--- src/rtl/ex_stage_pipe_pkg.sv ---
// Shared types for the execute stage: op classes, ALU opcodes,
// jump conditions, flag bit positions and the stage FSM states.
package ex_stage_pipe_pkg;

    typedef enum logic [1:0] {
        CLS_SALU = 2'b00,
        CLS_VALU = 2'b01,
        CLS_SSWP = 2'b10,
        CLS_VSWP = 2'b11
    } op_class_e;

    typedef enum logic [2:0] {
        OP_ADD  = 3'b000,
        OP_SUB  = 3'b001,
        OP_AND  = 3'b010,
        OP_OR   = 3'b011,
        OP_XOR  = 3'b100,
        OP_SHL1 = 3'b101,
        OP_SHR1 = 3'b110,
        OP_PASS = 3'b111
    } alu_op_e;

    typedef enum logic [1:0] {
        CND_AL = 2'b00,
        CND_EQ = 2'b01,
        CND_NE = 2'b10,
        CND_LT = 2'b11
    } cond_e;

    localparam int FLG_N = 3;
    localparam int FLG_Z = 2;
    localparam int FLG_C = 1;
    localparam int FLG_V = 0;

    typedef enum logic [1:0] {
        ST_IDLE  = 2'b00,
        ST_VBUSY = 2'b01,
        ST_HOLD  = 2'b10
    } state_e;

    function automatic logic cond_true(input cond_e c,
                                       input logic [3:0] f);
        logic t;
        t = 1'b1;
        unique case (c)
            CND_AL: t = 1'b1;
            CND_EQ: t = f[FLG_Z];
            CND_NE: t = !f[FLG_Z];
            CND_LT: t = f[FLG_N] ^ f[FLG_V];
            default: t = 1'b1;
        endcase
        return t;
    endfunction

endpackage

--- src/rtl/ex_lane_alu.sv ---
// Combinational W-bit element ALU; used per vector lane and,
// at register width with flags enabled, as the scalar ALU.
import ex_stage_pipe_pkg::*;

module ex_lane_alu #(
    parameter int W        = 8,
    parameter bit FLAGS_EN = 1'b0
) (
    input  logic [W-1:0] a_i,
    input  logic [W-1:0] b_i,
    input  alu_op_e      op_i,
    output logic [W-1:0] res_o,
    output logic         c_o,
    output logic         v_o
);

    logic [W:0]   sum;
    logic [W-1:0] r;
    logic         c;
    logic         v;

    // Opcode decode; sub reports carry as NOT borrow
    always_comb begin
        sum = '0;
        r   = '0;
        c   = 1'b0;
        v   = 1'b0;
        unique case (op_i)
            OP_ADD: begin
                sum = {1'b0, a_i} + {1'b0, b_i};
                r   = sum[W-1:0];
                c   = sum[W];
                v   = (a_i[W-1] == b_i[W-1]) &&
                      (r[W-1] != a_i[W-1]);
            end
            OP_SUB: begin
                sum = {1'b0, a_i} - {1'b0, b_i};
                r   = sum[W-1:0];
                c   = ~sum[W];
                v   = (a_i[W-1] != b_i[W-1]) &&
                      (r[W-1] != a_i[W-1]);
            end
            OP_AND: r = a_i & b_i;
            OP_OR:  r = a_i | b_i;
            OP_XOR: r = a_i ^ b_i;
            OP_SHL1: begin
                r = {a_i[W-2:0], 1'b0};
                c = a_i[W-1];
            end
            OP_SHR1: begin
                r = {1'b0, a_i[W-1:1]};
                c = a_i[0];
            end
            OP_PASS: r = b_i;
            default: r = '0;
        endcase
        res_o = r;
        c_o   = FLAGS_EN ? c : 1'b0;
        v_o   = FLAGS_EN ? v : 1'b0;
    end

endmodule

--- src/rtl/ex_stage_pipe.sv ---
// Registered, handshaked execute stage: scalar/vector ALU,
// bit/element swap and condition unit for jumps.
import ex_stage_pipe_pkg::*;

module ex_stage_pipe #(
    parameter int REGI_SIZE  = 16,
    parameter int ELEM_SIZE  = 8,
    parameter int VECT_SIZE  = 8,
    parameter int VECT_LANES = 2,
    parameter int JUMP_BITS  = 10,
    localparam int PW = $clog2(REGI_SIZE),
    localparam int VB = ELEM_SIZE * VECT_SIZE
) (
    input  logic                 clk_i,
    input  logic                 rst_i,
    input  logic                 flush_i,
    input  logic                 in_valid_i,
    output logic                 in_ready_o,
    input  logic [1:0]           op_class_i,
    input  logic [2:0]           alu_op_i,
    input  logic [REGI_SIZE-1:0] int_rsa_i,
    input  logic [REGI_SIZE-1:0] int_rsb_i,
    input  logic [VB-1:0]        vec_rsa_i,
    input  logic [VB-1:0]        vec_rsb_i,
    input  logic [PW-1:0]        pos_a_i,
    input  logic [PW-1:0]        pos_b_i,
    input  logic                 jump_en_i,
    input  logic [1:0]           cond_i,
    input  logic [JUMP_BITS-1:0] jump_addr_i,
    output logic                 out_valid_o,
    input  logic                 out_ready_i,
    output logic [1:0]           out_class_o,
    output logic [REGI_SIZE-1:0] int_res_o,
    output logic [VB-1:0]        vec_res_o,
    output logic [3:0]           flags_o,
    output logic                 br_taken_o,
    output logic [JUMP_BITS-1:0] br_addr_o
);

    localparam int BEATS = VECT_SIZE / VECT_LANES;
    localparam int BW    = (BEATS > 1) ? $clog2(BEATS) : 1;
    localparam int VW    = $clog2(VECT_SIZE);

    state_e               state_q, state_d;
    logic [BW-1:0]        beat_q, beat_d;
    logic [VB-1:0]        va_q, va_d;
    logic [VB-1:0]        vb_q, vb_d;
    alu_op_e              vop_q, vop_d;
    logic [1:0]           class_q, class_d;
    logic [REGI_SIZE-1:0] int_res_q, int_res_d;
    logic [VB-1:0]        vec_res_q, vec_res_d;
    logic [3:0]           flags_q, flags_d;
    logic                 br_taken_q, br_taken_d;
    logic [JUMP_BITS-1:0] br_addr_q, br_addr_d;

    logic                 accept;
    logic                 cond_hit;
    logic [REGI_SIZE-1:0] s_res;
    logic                 s_c;
    logic                 s_v;
    logic [REGI_SIZE-1:0] sswap;
    logic [VB-1:0]        vswap;
    logic [VW-1:0]        epa;
    logic [VW-1:0]        epb;

    logic [ELEM_SIZE-1:0] lane_a [VECT_LANES];
    logic [ELEM_SIZE-1:0] lane_b [VECT_LANES];
    logic [ELEM_SIZE-1:0] lane_r [VECT_LANES];
    logic [VECT_LANES-1:0] lane_c_unused;
    logic [VECT_LANES-1:0] lane_v_unused;

    assign in_ready_o = (state_q == ST_IDLE) ||
                        (state_q == ST_HOLD && out_ready_i);
    assign accept   = in_valid_i && in_ready_o && !flush_i;
    assign cond_hit = cond_true(cond_e'(cond_i), flags_q);

    ex_lane_alu #(
        .W        (REGI_SIZE),
        .FLAGS_EN (1'b1)
    ) u_salu (
        .a_i   (int_rsa_i),
        .b_i   (int_rsb_i),
        .op_i  (alu_op_e'(alu_op_i)),
        .res_o (s_res),
        .c_o   (s_c),
        .v_o   (s_v)
    );

    for (genvar l = 0; l < VECT_LANES; l++) begin : g_lane
        ex_lane_alu #(
            .W        (ELEM_SIZE),
            .FLAGS_EN (1'b0)
        ) u_lane (
            .a_i   (lane_a[l]),
            .b_i   (lane_b[l]),
            .op_i  (vop_q),
            .res_o (lane_r[l]),
            .c_o   (lane_c_unused[l]),
            .v_o   (lane_v_unused[l])
        );
    end

    // Route the current beat's elements to the lane ALUs
    always_comb begin
        for (int l = 0; l < VECT_LANES; l++) begin
            int idx;
            idx = int'(beat_q) * VECT_LANES + l;
            lane_a[l] = va_q[idx*ELEM_SIZE +: ELEM_SIZE];
            lane_b[l] = vb_q[idx*ELEM_SIZE +: ELEM_SIZE];
        end
    end

    // Bit and element swaps on the incoming operands
    always_comb begin
        epa   = pos_a_i[VW-1:0];
        epb   = pos_b_i[VW-1:0];
        sswap = int_rsa_i;
        sswap[pos_a_i] = int_rsa_i[pos_b_i];
        sswap[pos_b_i] = int_rsa_i[pos_a_i];
        vswap = vec_rsa_i;
        vswap[int'(epa)*ELEM_SIZE +: ELEM_SIZE] =
            vec_rsa_i[int'(epb)*ELEM_SIZE +: ELEM_SIZE];
        vswap[int'(epb)*ELEM_SIZE +: ELEM_SIZE] =
            vec_rsa_i[int'(epa)*ELEM_SIZE +: ELEM_SIZE];
    end

    // Next-state, beat sequencing and result capture
    always_comb begin
        state_d    = state_q;
        beat_d     = beat_q;
        va_d       = va_q;
        vb_d       = vb_q;
        vop_d      = vop_q;
        class_d    = class_q;
        int_res_d  = int_res_q;
        vec_res_d  = vec_res_q;
        flags_d    = flags_q;
        br_taken_d = br_taken_q;
        br_addr_d  = br_addr_q;
        if (flush_i) begin
            state_d = ST_IDLE;
        end else begin
            unique case (state_q)
                ST_VBUSY: begin
                    for (int l = 0; l < VECT_LANES; l++) begin
                        int idx;
                        idx = int'(beat_q) * VECT_LANES + l;
                        vec_res_d[idx*ELEM_SIZE +: ELEM_SIZE] =
                            lane_r[l];
                    end
                    beat_d = beat_q + BW'(1);
                    if (beat_q == BW'(BEATS - 1))
                        state_d = ST_HOLD;
                end
                ST_HOLD: begin
                    if (out_ready_i)
                        state_d = ST_IDLE;
                end
                default: state_d = state_q;
            endcase
            if (accept) begin
                state_d    = (op_class_i == CLS_VALU) ?
                             ST_VBUSY : ST_HOLD;
                class_d    = op_class_i;
                br_taken_d = jump_en_i && cond_hit;
                br_addr_d  = jump_addr_i;
                beat_d     = '0;
                unique case (op_class_i)
                    CLS_SALU: begin
                        int_res_d = s_res;
                        flags_d[FLG_N] = s_res[REGI_SIZE-1];
                        flags_d[FLG_Z] = (s_res == '0);
                        flags_d[FLG_C] = s_c;
                        flags_d[FLG_V] = s_v;
                    end
                    CLS_VALU: begin
                        va_d  = vec_rsa_i;
                        vb_d  = vec_rsb_i;
                        vop_d = alu_op_e'(alu_op_i);
                    end
                    CLS_SSWP: int_res_d = sswap;
                    CLS_VSWP: vec_res_d = vswap;
                    default: int_res_d = int_res_q;
                endcase
            end
        end
    end

    // State and result registers
    always_ff @(posedge clk_i or negedge rst_i) begin
        if (!rst_i) begin
            state_q    <= ST_IDLE;
            beat_q     <= '0;
            va_q       <= '0;
            vb_q       <= '0;
            vop_q      <= OP_ADD;
            class_q    <= '0;
            int_res_q  <= '0;
            vec_res_q  <= '0;
            flags_q    <= '0;
            br_taken_q <= 1'b0;
            br_addr_q  <= '0;
        end else begin
            state_q    <= state_d;
            beat_q     <= beat_d;
            va_q       <= va_d;
            vb_q       <= vb_d;
            vop_q      <= vop_d;
            class_q    <= class_d;
            int_res_q  <= int_res_d;
            vec_res_q  <= vec_res_d;
            flags_q    <= flags_d;
            br_taken_q <= br_taken_d;
            br_addr_q  <= br_addr_d;
        end
    end

    assign out_valid_o = (state_q == ST_HOLD);
    assign out_class_o = class_q;
    assign int_res_o   = int_res_q;
    assign vec_res_o   = vec_res_q;
    assign flags_o     = flags_q;
    assign br_taken_o  = br_taken_q && out_valid_o;
    assign br_addr_o   = br_addr_q;

endmodule
--- config.mk ---
export PLATFORM = ihp-sg13g2
export DESIGN_NAME = ex_stage_pipe
export DESIGN_NICKNAME = d
export VERILOG_FILES = /design/src/rtl/ex_stage_pipe_pkg.sv /design/src/rtl/ex_lane_alu.sv /design/src/rtl/ex_stage_pipe.sv
export SDC_FILE = /design/constraint.sdc
export NUM_CORES = 1
export LEC_CHECK = 0
export ABC_AREA = 1
export ABC_CLOCK_PERIOD_IN_PS = 1800
export BUFFER_PORTS_ARGS = -buffer_cell sg13g2_buf_2
export CAP_MARGIN = 0
export CORE_ASPECT_RATIO = 0.6
export CORE_MARGIN = 20
export CORE_UTILIZATION = 40
export DETAILED_ROUTE_END_ITERATION = 16
export GPL_TIMING_DRIVEN = 0
export SYNTH_ARGS = -nofsm -noshare
export SYNTH_HDL_FRONTEND = slang
export SYNTH_SLANG_ARGS = --single-unit
--- constraint.sdc ---
create_clock -name clk_i -period 1.8 [get_ports clk_i]
set_input_delay 0.09 -clock clk_i [delete_from_list [all_inputs] [get_ports clk_i]]
set_output_delay 0.09 -clock clk_i [all_outputs]
set_load 0.03 [all_outputs]
==> results of run 1 <==
[what timing repair did]
action / 4_1_cts / 5_1_grt
setup buffers: 218 / 76
pin swaps: 68 / 89
resized for setup: 172 / 133
endpoints found under the hold margin: 69 / 0
endpoints found under the setup margin: 189 / 183
hold buffers: 69 / 0
[synth_stat cells, drive strengths merged]
| cell type | n |
|---|---|
| nand2 | 492 |
| o21ai | 319 |
| inv | 299 |
| dfrbpq | 232 |
| a21oi | 225 |
| buf | 209 |
| nor2 | 183 |
| a22oi | 143 |
| nand3 | 117 |
| mux2 | 103 |
| a221oi | 50 |
| nand2b | 33 |
| xnor2 | 27 |
| and3 | 24 |
| nor2b | 17 |
| nor3 | 16 |
| nand4 | 14 |
| and2 | 10 |
| nor4 | 8 |
| a21o | 7 |
| nand3b | 6 |
| or2 | 5 |
| xor2 | 4 |
| dlygate4sd2 | 1 |
[kinds of logic (layout without fill, tap and decap cells)]
family	Yosys count	count (layout)
AO/OA/AOI/OAI	744	744
XOR/XNOR	31	31
buffers and inverters	509	1213
flip-flops	232	232
multiplexers	103	103
AND/OR/NAND/NOR	925	925
[where the power goes]
part | total (uW) | internal, uW | switching, uW
registers | 10300 | 9550 | 760
logic | 15500 | 6450 | 9050
clock network | 5050 | 3320 | 1740
total | 30900 | 19300 | 11500
[placed cells by master, fill, tap and decap left out, types with 6 or more instances in the layout]
master and instances:
nor4_1 8, dlygate4sd3_1 69, xnor2_1 27, buf_4 28, dfrbpq_1 226, buf_16 51
a21oi_1 207, a22oi_1 143, inv_2 33, a221oi_1 50, nand2_1 355, nand3b_1 6
and3_1 20, nor2_1 145, nand3_1 117, inv_1 251, nand4_1 14, o21ai_1 319
inv_4 10, buf_1 388, nand2_2 137, mux2_1 103, nor3_1 13, dfrbpq_2 6
nand2b_1 28, buf_2 339, a21oi_2 18, a21o_1 7, nor2_2 38, and2_1 8
buf_8 38, nor2b_1 13
[layout make-up]
cell class	instances	area [um2]	share of cell area (%)
sequential	232	11400	27.4
timing repair buffer	681	6890	16.6
multi-input combinational	1803	17700	42.7
clock buffer	41	1860	4.47
buffer	192	1900	4.56
inverter	299	1810	4.34
[through the flow]
stage | hold WS (ns) | area, um2 | power, uW
after floorplan | 0.187 | 32500 | 17800
after global placement | 0.271 | 34900 | 21500
after detailed placement | 0.275 | 36100 | 22000
after CTS | 0.00186 | 41000 | 29800
after global routing | 0.000400 | 41600 | 32100
final | 0.0358 | 41600 | 30900
[critical path: stages, from the launching register on]
cell and delay (ns):
dfrbpq_2 0.19, buf_8 0.08, nor2_2 0.04, buf_8 0.08, buf_16 0.07, a22oi_1 0.09
nand2_2 0.11, buf_2 0.10, o21ai_1 0.11, xnor2_1 0.18, xnor2_1 0.16, nand2b_2 0.08
nand2_2 0.05, nand2_2 0.05, o21ai_1 0.08, nand2_2 0.08, nand2_2 0.05, nand2_2 0.05
nand2_2 0.04, nand2_2 0.07, nand3b_1 0.06, nand3_1 0.24, buf_4 0.16, nand3_1 0.04
nand2_1 0.08, nand2_2 0.03
[sequential cells by signal, indices dropped and copies added (netlist names)]
register and cells:
int_res_o 16, va_q 64, flags_o 4, br_addr_o 10, beat_q 2, state_q 2, vb_q 64, vec_res_o 64
br_taken_q 1, out_class_o 2, vop_q 3
[path summary, 6_finish.rpt]
path / cells past startpoint / endpoint / slack, ns / start
min in group asynchronous: 3 / vb_q[6] / 0.53 / rst_i
worst max-delay path: 25 / vec_res_o[15] / -0.71 / beat_q[1]
worst max register to register: 25 / vec_res_o[15] / -0.71 / beat_q[1]
worst min register to register: 2 / vec_res_o[32] / 0.29 / vec_res_o[32]
max in group asynchronous: 6 / vec_res_o[19] / 0.45 / rst_i
worst min-delay path: 2 / vb_q[34] / 0.04 / vec_rsb_i[34]
[metal layers]
metal   global-route usage (%)  wire length (um)
Metal2                    30.0             50500
Metal3                    25.7             58500
Metal4                    1.78             11700
Metal5                    1.93              5480
==> results.yml, run 1 <==
status:
  status: "finished with violations"
  violations: "setup timing"
yosys:
  yosys.area_share.simple_pct: 23.8
  ys_seq_elements: 232
  yosys.area.top_type_share_pct: 35.0
  synth_area_leaders: "dfrbpq_1, nand2_1, o21ai_1, a21oi_1, mux2_1"
  synthXorXnorAreaFrac_pct: 1.38
  synth_fp_nets: 2735
  synth_cells: 2544
  ys_types: 36
  synthesis.area_um2: 32500
  synth-compound-area-share_pct: 22.6
  synthMuxAreaShare_pct: 5.75
  yosysSeqAreaShare_pct: 35.0
  yosys_warnings: 1
  avgSynthCellArea_um2: 12.8
  synth_top_area_cell: "dfrbpq_1"
  synth_comb_area_leader: "simple AND/OR/NAND/NOR gates"
power_and_ir_drop:
  power.density_nw_per_um2: 742
  p_leak_uw: 2.63
  ir_worst_vdd_uv: 40400
timing:
  hold_viol_final: 0
  maxSlewViolCount: 0
  post-route-min-period_ns: 2.51
  fmax_ghz: 0.398
  setup_viol: 68
  fin_setup_tns_ns: -29.56
  slew_headroom_pct: 81.3
  fin_crit_sh_pct: 140
  rsz0062_at_grt: "true"
  layout_setup_ws_ns: -0.714
  fin_skew_ns: 0.00861
  tightestPinTransition_ns: 0.469
  drv_fanout: 0
setup_path:
  cp.required_ns: 1.95
  critical_path_class: "reg -> reg"
  start_kind: "flip-flop"
  cp.arrival_ns: 2.66
  path_max_fanout: 5
  endpoint_kind: "flip-flop"
drt:
  vias_per_cell: 6.87
  avgRoutedWirePerCell_um: 38.8
  dr_total_vias: 22300
  drt_iter0_drc: 2241
  drt_pass1_iterations: 5
  drtAntennaViolNets: 0
  wirelength_um: 126000
  drc: 0
clock_network:
  clk_pin_slew_worst_paths_ns: 0.03
  cts-root-buf: "buf_16"
  clock_latency_ns: 0.27
  cts_tree: "done"
  cts_sinks: 232
  htree_levels: 3
  cts_buffers: 38
  clock_path_buffers: 3
floorplanning:
  die_w_um: 408
  core_area_um2: 79200
  die-area_um2: 106000
  io_pins: 290
  n_tap_cell: 0
  rows: 57
  start_util_pct: 41.1
  die_h_um: 261
global_route:
  grt_max_degree: 9
  grt_pass1_wl_um: 177000
  antenna_found_initial: 0
  track_usage_pct: 14.8
  grt-ovfl-total: 0
  grt_pass1_vias: 22000
place:
  placed_cells: 2972
  dpl.hpwl_um: 102000
  place_congestion: 0.616
  io_buffers: 257
  post-place-ws_ns: -1.55
finish:
  drive_above_1_share_pct: 22.2
  nNetsFinal: 3438
  finalNonFillerCells: 3248
  num_antenna_cells: 0
  area_growth_pct: 27.8
  finish.utilization_pct: 52.5
  fillers: 4648
min_path:
  hp-class: "in -> reg"
run:
  drv_cap: 0
Power figures use the tool's default switching activity.
==> run 2: changes to the inputs <==
Settings changed: MAX_ROUTING_LAYER from default to Metal4.
==> results.yml, run 2 (synthesis gave the netlist of run 1 again) <==
status:
  status: "finished with violations"
  violations: "setup timing"
floorplanning:
  n_tap_cell: 0
  core_area_um2: 79200
  io_pins: 290
  start_util_pct: 41.1
  rows: 57
  die-area_um2: 106000
  die_h_um: 261
  die_w_um: 408
global_route:
  track_usage_pct: 20.6
  grt_pass1_vias: 21900
  grt_pass1_wl_um: 180000
  grt_max_degree: 9
  antenna_found_initial: 0
  grt-ovfl-total: 0
timing:
  fin_setup_tns_ns: -32.56
  fin_crit_sh_pct: 148
  maxSlewViolCount: 0
  hold_viol_final: 0
  drv_fanout: 0
  fmax_ghz: 0.376
  slew_headroom_pct: 76.1
  whs_ns: 0.0344
  setup_viol: 68
  layout_setup_ws_ns: -0.858
  rsz0062_at_grt: "true"
  fin_skew_ns: 0.00825
  post-route-min-period_ns: 2.66
  tightestPinTransition_ns: 0.599
power_and_ir_drop:
  power.density_nw_per_um2: 750
  p_leak_uw: 2.63
  ir_worst_vdd_uv: 39100
place:
  dpl.hpwl_um: 102000
  place_congestion: 0.777
  io_buffers: 257
finish:
  area_growth_pct: 28.0
  layout_common_cells: "buf_1, nand2_1, buf_2"
  fillers: 4635
  nNetsFinal: 3447
  final_common_cell: "buf_1"
  num_antenna_cells: 0
  drive_above_1_share_pct: 22.3
min_path:
  hp-class: "in -> reg"
setup_path:
  cp.arrival_ns: 2.80
  critical_path_class: "reg -> reg"
  crit_path_top_delay_cell: "nand3_1"
  start_kind: "flip-flop"
  cpPeakStageDelay_ns: 0.34
  endpoint_kind: "flip-flop"
  path_max_fanout: 5
  cp.required_ns: 1.95
  crit_top_cell: "nand2_2"
clock_network:
  cts-root-buf: "buf_16"
  clk_pin_slew_worst_paths_ns: 0.03
  clock_path_buffers: 3
  cts_buffers: 38
  clock_latency_ns: 0.27
  cts_sinks: 232
  cts_tree: "done"
  htree_levels: 3
drt:
  dr_total_vias: 22700
  drt_pass1_iterations: 8
  avgRoutedWirePerCell_um: 39.3
  drt_iter0_drc: 2564
  drtAntennaViolNets: 0
  vias_per_cell: 6.97
  drc: 0
  wirelength_um: 128000
run:
  drv_cap: 0
-- run 2: cell types whose count changed in the layout (fill, tap and decap cells not counted) --
cell	change
inv_2	-1
nor2_2	+2
buf_8	-2
and3_1	+1
nor2b_1	-1
inv_4	+1
nand2_2	+1
buf_1	+8
nand2_1	-1
buf_4	+3
nor2_1	-2
and3_2	-1
nor2b_2	+1
-- run 2: path summary, 6_finish.rpt --
path / start / endpoint / slack (ns) / depth (start not counted)
min reg2reg: int_res_o[9] / int_res_o[9] / 0.29 / 2
max reg2reg: beat_q[1] / vec_res_o[63] / -0.86 / 25
min in group asynchronous: rst_i / vec_res_o[43] / 0.60 / 3
max in group asynchronous: rst_i / vb_q[30] / 0.38 / 6
max: beat_q[1] / vec_res_o[63] / -0.86 / 25
min: vec_rsb_i[34] / vb_q[34] / 0.03 / 2
-- run 2: layer usage --
layer   share of wire (%)  vias up  routed length (um)  track usage [%]
Metal1                  -    10200                   -                -
Metal2                 41    10700               52300             31.6
Metal3                 50     1831               64400             27.7
Metal4                8.9        0               11400            0.617
Metal5                  0        -                   0                -
-- run 2: what timing repair did --
action / in CTS / in global routing
hold buffers: 69 / 0
setup endpoints to repair: 189 / 183
resized for setup: 172 / 135
endpoints found under the hold margin: 69 / 0
setup buffers: 218 / 69
pin swaps: 68 / 82
-- run 2: through the flow --
step,util [%],instance area (um2),power [uW],instances,setup slack [ns]
final,52.6,41600,31200,3257,-0.858
after detailed placement,45.6,36100,22000,2972,-1.55
after global placement,44.0,34900,21500,2801,-1.45
after CTS,51.8,41000,29800,3246,-0.733
after floorplan,-,32500,17800,2544,-0.143
after global routing,52.6,41600,32300,3257,-0.984
-- run 2: cell type report --
cell class                 instances  area, um2  area share, %
buffer                           192       1900           4.56
sequential                       232      11400           27.3
timing repair buffer             690       6940           16.7
multi-input combinational       1803      17800           42.6
inverter                         299       1810           4.34
clock buffer                      41       1860           4.47
-- run 2: power by group --
group	internal, uW	switching [uW]	total [uW]
Clock	3320	1750	5070
Sequential	9550	766	10300
Combinational	6490	9360	15900
Total	19400	11900	31200
-- run 2: worst max-delay path, delay by kind of cell, from the launching register on --
family	cells	cell delay, ns
XOR/XNOR	2	0.33
flip-flops	1	0.19
AND/OR/NAND/NOR	15	1.20
buffers and inverters	5	0.52
AO/OA/AOI/OAI	3	0.29
==> run 3: changes to the inputs <==
Settings changed: GPL_TIMING_DRIVEN 0 to default.
==> results.yml, run 3 (synthesis gave the netlist of run 1 again) <==
timing:
  post-route-min-period_ns: 2.26
  fin_skew_ns: 0.0118
  tightestPinTransition_ns: 0.433
  slew_headroom_pct: 82.7
  fin_setup_tns_ns: -18.10
  maxSlewViolCount: 0
  layout_setup_ws_ns: -0.459
  drv_fanout: 0
  hold_viol_final: 0
  setup_viol: 61
  fmax_ghz: 0.443
  fin_crit_sh_pct: 125
  rsz0062_at_grt: "true"
finish:
  final_area_um2: 42100
  drive_above_1_share_pct: 20.3
  finish.utilization_pct: 53.2
  fillers: 4637
  num_antenna_cells: 0
  area_growth_pct: 29.5
  layout_common_cells: "buf_1, buf_2, nand2_1"
  final_common_cell: "buf_1"
  nNetsFinal: 3588
drt:
  drtAntennaViolNets: 0
  wirelength_um: 113000
  vias_per_cell: 6.46
  wl_metal3_um: 55500
  drt_pass1_iterations: 7
  drc: 0
  dr_total_vias: 21900
  avgRoutedWirePerCell_um: 33.4
  metal2_length_um: 50200
  metal4_length_um: 7740
  drt_iter0_drc: 1977
setup_path:
  r2r-start: "beat_q[1]"
  cp_num_cells: 26
  cpPeakStageDelay_ns: 0.24
  cp.required_ns: 1.94
  crit_start: "beat_q[1]"
  crit_top_cell: "nand2_2"
  cp.arrival_ns: 2.40
  rr_worst_depth: 26
  crit_family: "simple AND/OR/NAND/NOR gates"
  r2r-end: "vec_res_o[7]"
  path_max_fanout: 4
  endpoint_kind: "flip-flop"
  crit_buf_inv: 4
  r2r_setup_slack_ns: -0.46
  endpoint: "vec_res_o[7]"
  start_kind: "flip-flop"
  crit_path_top_delay_cell: "dfrbpq_2"
  critical_path_class: "reg -> reg"
power_and_ir_drop:
  seq_power_share_pct: 34.7
  ir_worst_vdd_uv: 29600
  p_switching_uw: 11000
  p_comb_share_pct: 48.7
  internal_power_uw: 18900
  p_leak_uw: 2.59
  power_uw: 29900
  p_clk_share_pct: 16.6
  p_sw_share_pct: 36.9
  power.density_nw_per_um2: 710
status:
  status: "finished with violations"
  violations: "setup timing"
global_route:
  grt_pass1_vias: 21600
  grt_max_degree: 9
  track_usage_pct: 18.4
  grt-ovfl-total: 0
  grt_pass1_wl_um: 164000
  antenna_found_initial: 0
floorplanning:
  start_util_pct: 41.1
  n_tap_cell: 0
  core_area_um2: 79200
  io_pins: 290
  die-area_um2: 106000
  die_h_um: 261
  rows: 57
  die_w_um: 408
place:
  place_congestion: 0.770
  dpl.hpwl_um: 95200
  dpl_cell_area_um2: 37900
  io_buffers: 289
  post-place-ws_ns: -0.519
run:
  drv_cap: 0
clock_network:
  cts_sinks: 232
  htree_levels: 3
  cts_tree: "done"
  cts_buffers: 38
  cts-root-buf: "buf_16"
  clk_pin_slew_worst_paths_ns: 0.03
  clock_latency_ns: 0.27
  clock_path_buffers: 3
min_path:
  whs_path_depth: 2
  hp-class: "in -> reg"
==> run 3: worst reg2reg max path: cells and delay by family, from the launching register on <==
family / cells / stage delay [ns]
buf+inv: 4 / 0.33
flops: 1 / 0.24
simple gates: 19 / 1.32
compound gates: 3 / 0.28
==> run 3: per-layer routing <==
layer | track usage, % | up-vias | share of wire (%)
Metal1 | - | 10500 | -
Metal2 | 29.5 | 10100 | 44
Metal3 | 24.1 | 1338 | 49
Metal4 | 0.279 | 0 | 6.8
Metal5 | - | - | 0
==> run 3: repair_timing <==
action / 4_1_cts / 5_1_grt
gates cloned: 0 / 0
hold endpoints to repair: 72 / 2
setup buffers: 55 / 40
pin swaps: 39 / 65
gates resized for setup: 58 / 80
endpoints found under the setup margin: 64 / 73
hold buffers: 72 / 2
==> run 3: layout make-up <==
| class | count | area (um2) | area share, % |
|---|---|---|---|
| Clock buffer | 41 | 1860 | 4.42 |
| Inverter | 299 | 1790 | 4.24 |
| Multi-Input combinational cell | 1803 | 17600 | 41.9 |
| Sequential cell | 232 | 11400 | 27.0 |
| Timing Repair Buffer | 1023 | 9450 | 22.4 |
==> run 3: per-stage QoR <==
stage	instances	hold WS, ns
finish	3398	0.0277
global route	3398	0.00497
CTS	3363	0.00346
detailed placement	3204	0.281
global placement	3204	0.265
floorplan	2544	0.187
==> run 3: power groups by stage <==
| stage | Sequential, uW | Combinational [uW] | Clock (uW) |
|---|---|---|---|
| 4_1_cts | 10400 | 13700 | 4980 |
| 3_3_place_gp | 10400 | 12200 | 0 |
| 3_5_place_dp | 10400 | 12500 | 0 |
| 5_1_grt | 10500 | 15600 | 5170 |
| 6_report | 10400 | 14600 | 4960 |
| 2_1_floorplan | 10900 | 6920 | 0 |
==> run 3: worst min path at each step <==
stage	slack, ns	endpoint	startpoint
2_1_floorplan	0.19	beat_q[0]	rst_i
3_3_place_gp	0.27	br_taken_q	jump_en_i
3_5_place_dp	0.28	br_addr_o[6]	jump_addr_i[6]
4_1_cts	0.003	vb_q[52]	vec_rsb_i[52]
5_1_grt	0.005	vb_q[52]	vec_rsb_i[52]
6_report	0.03	vb_q[52]	vec_rsb_i[52]
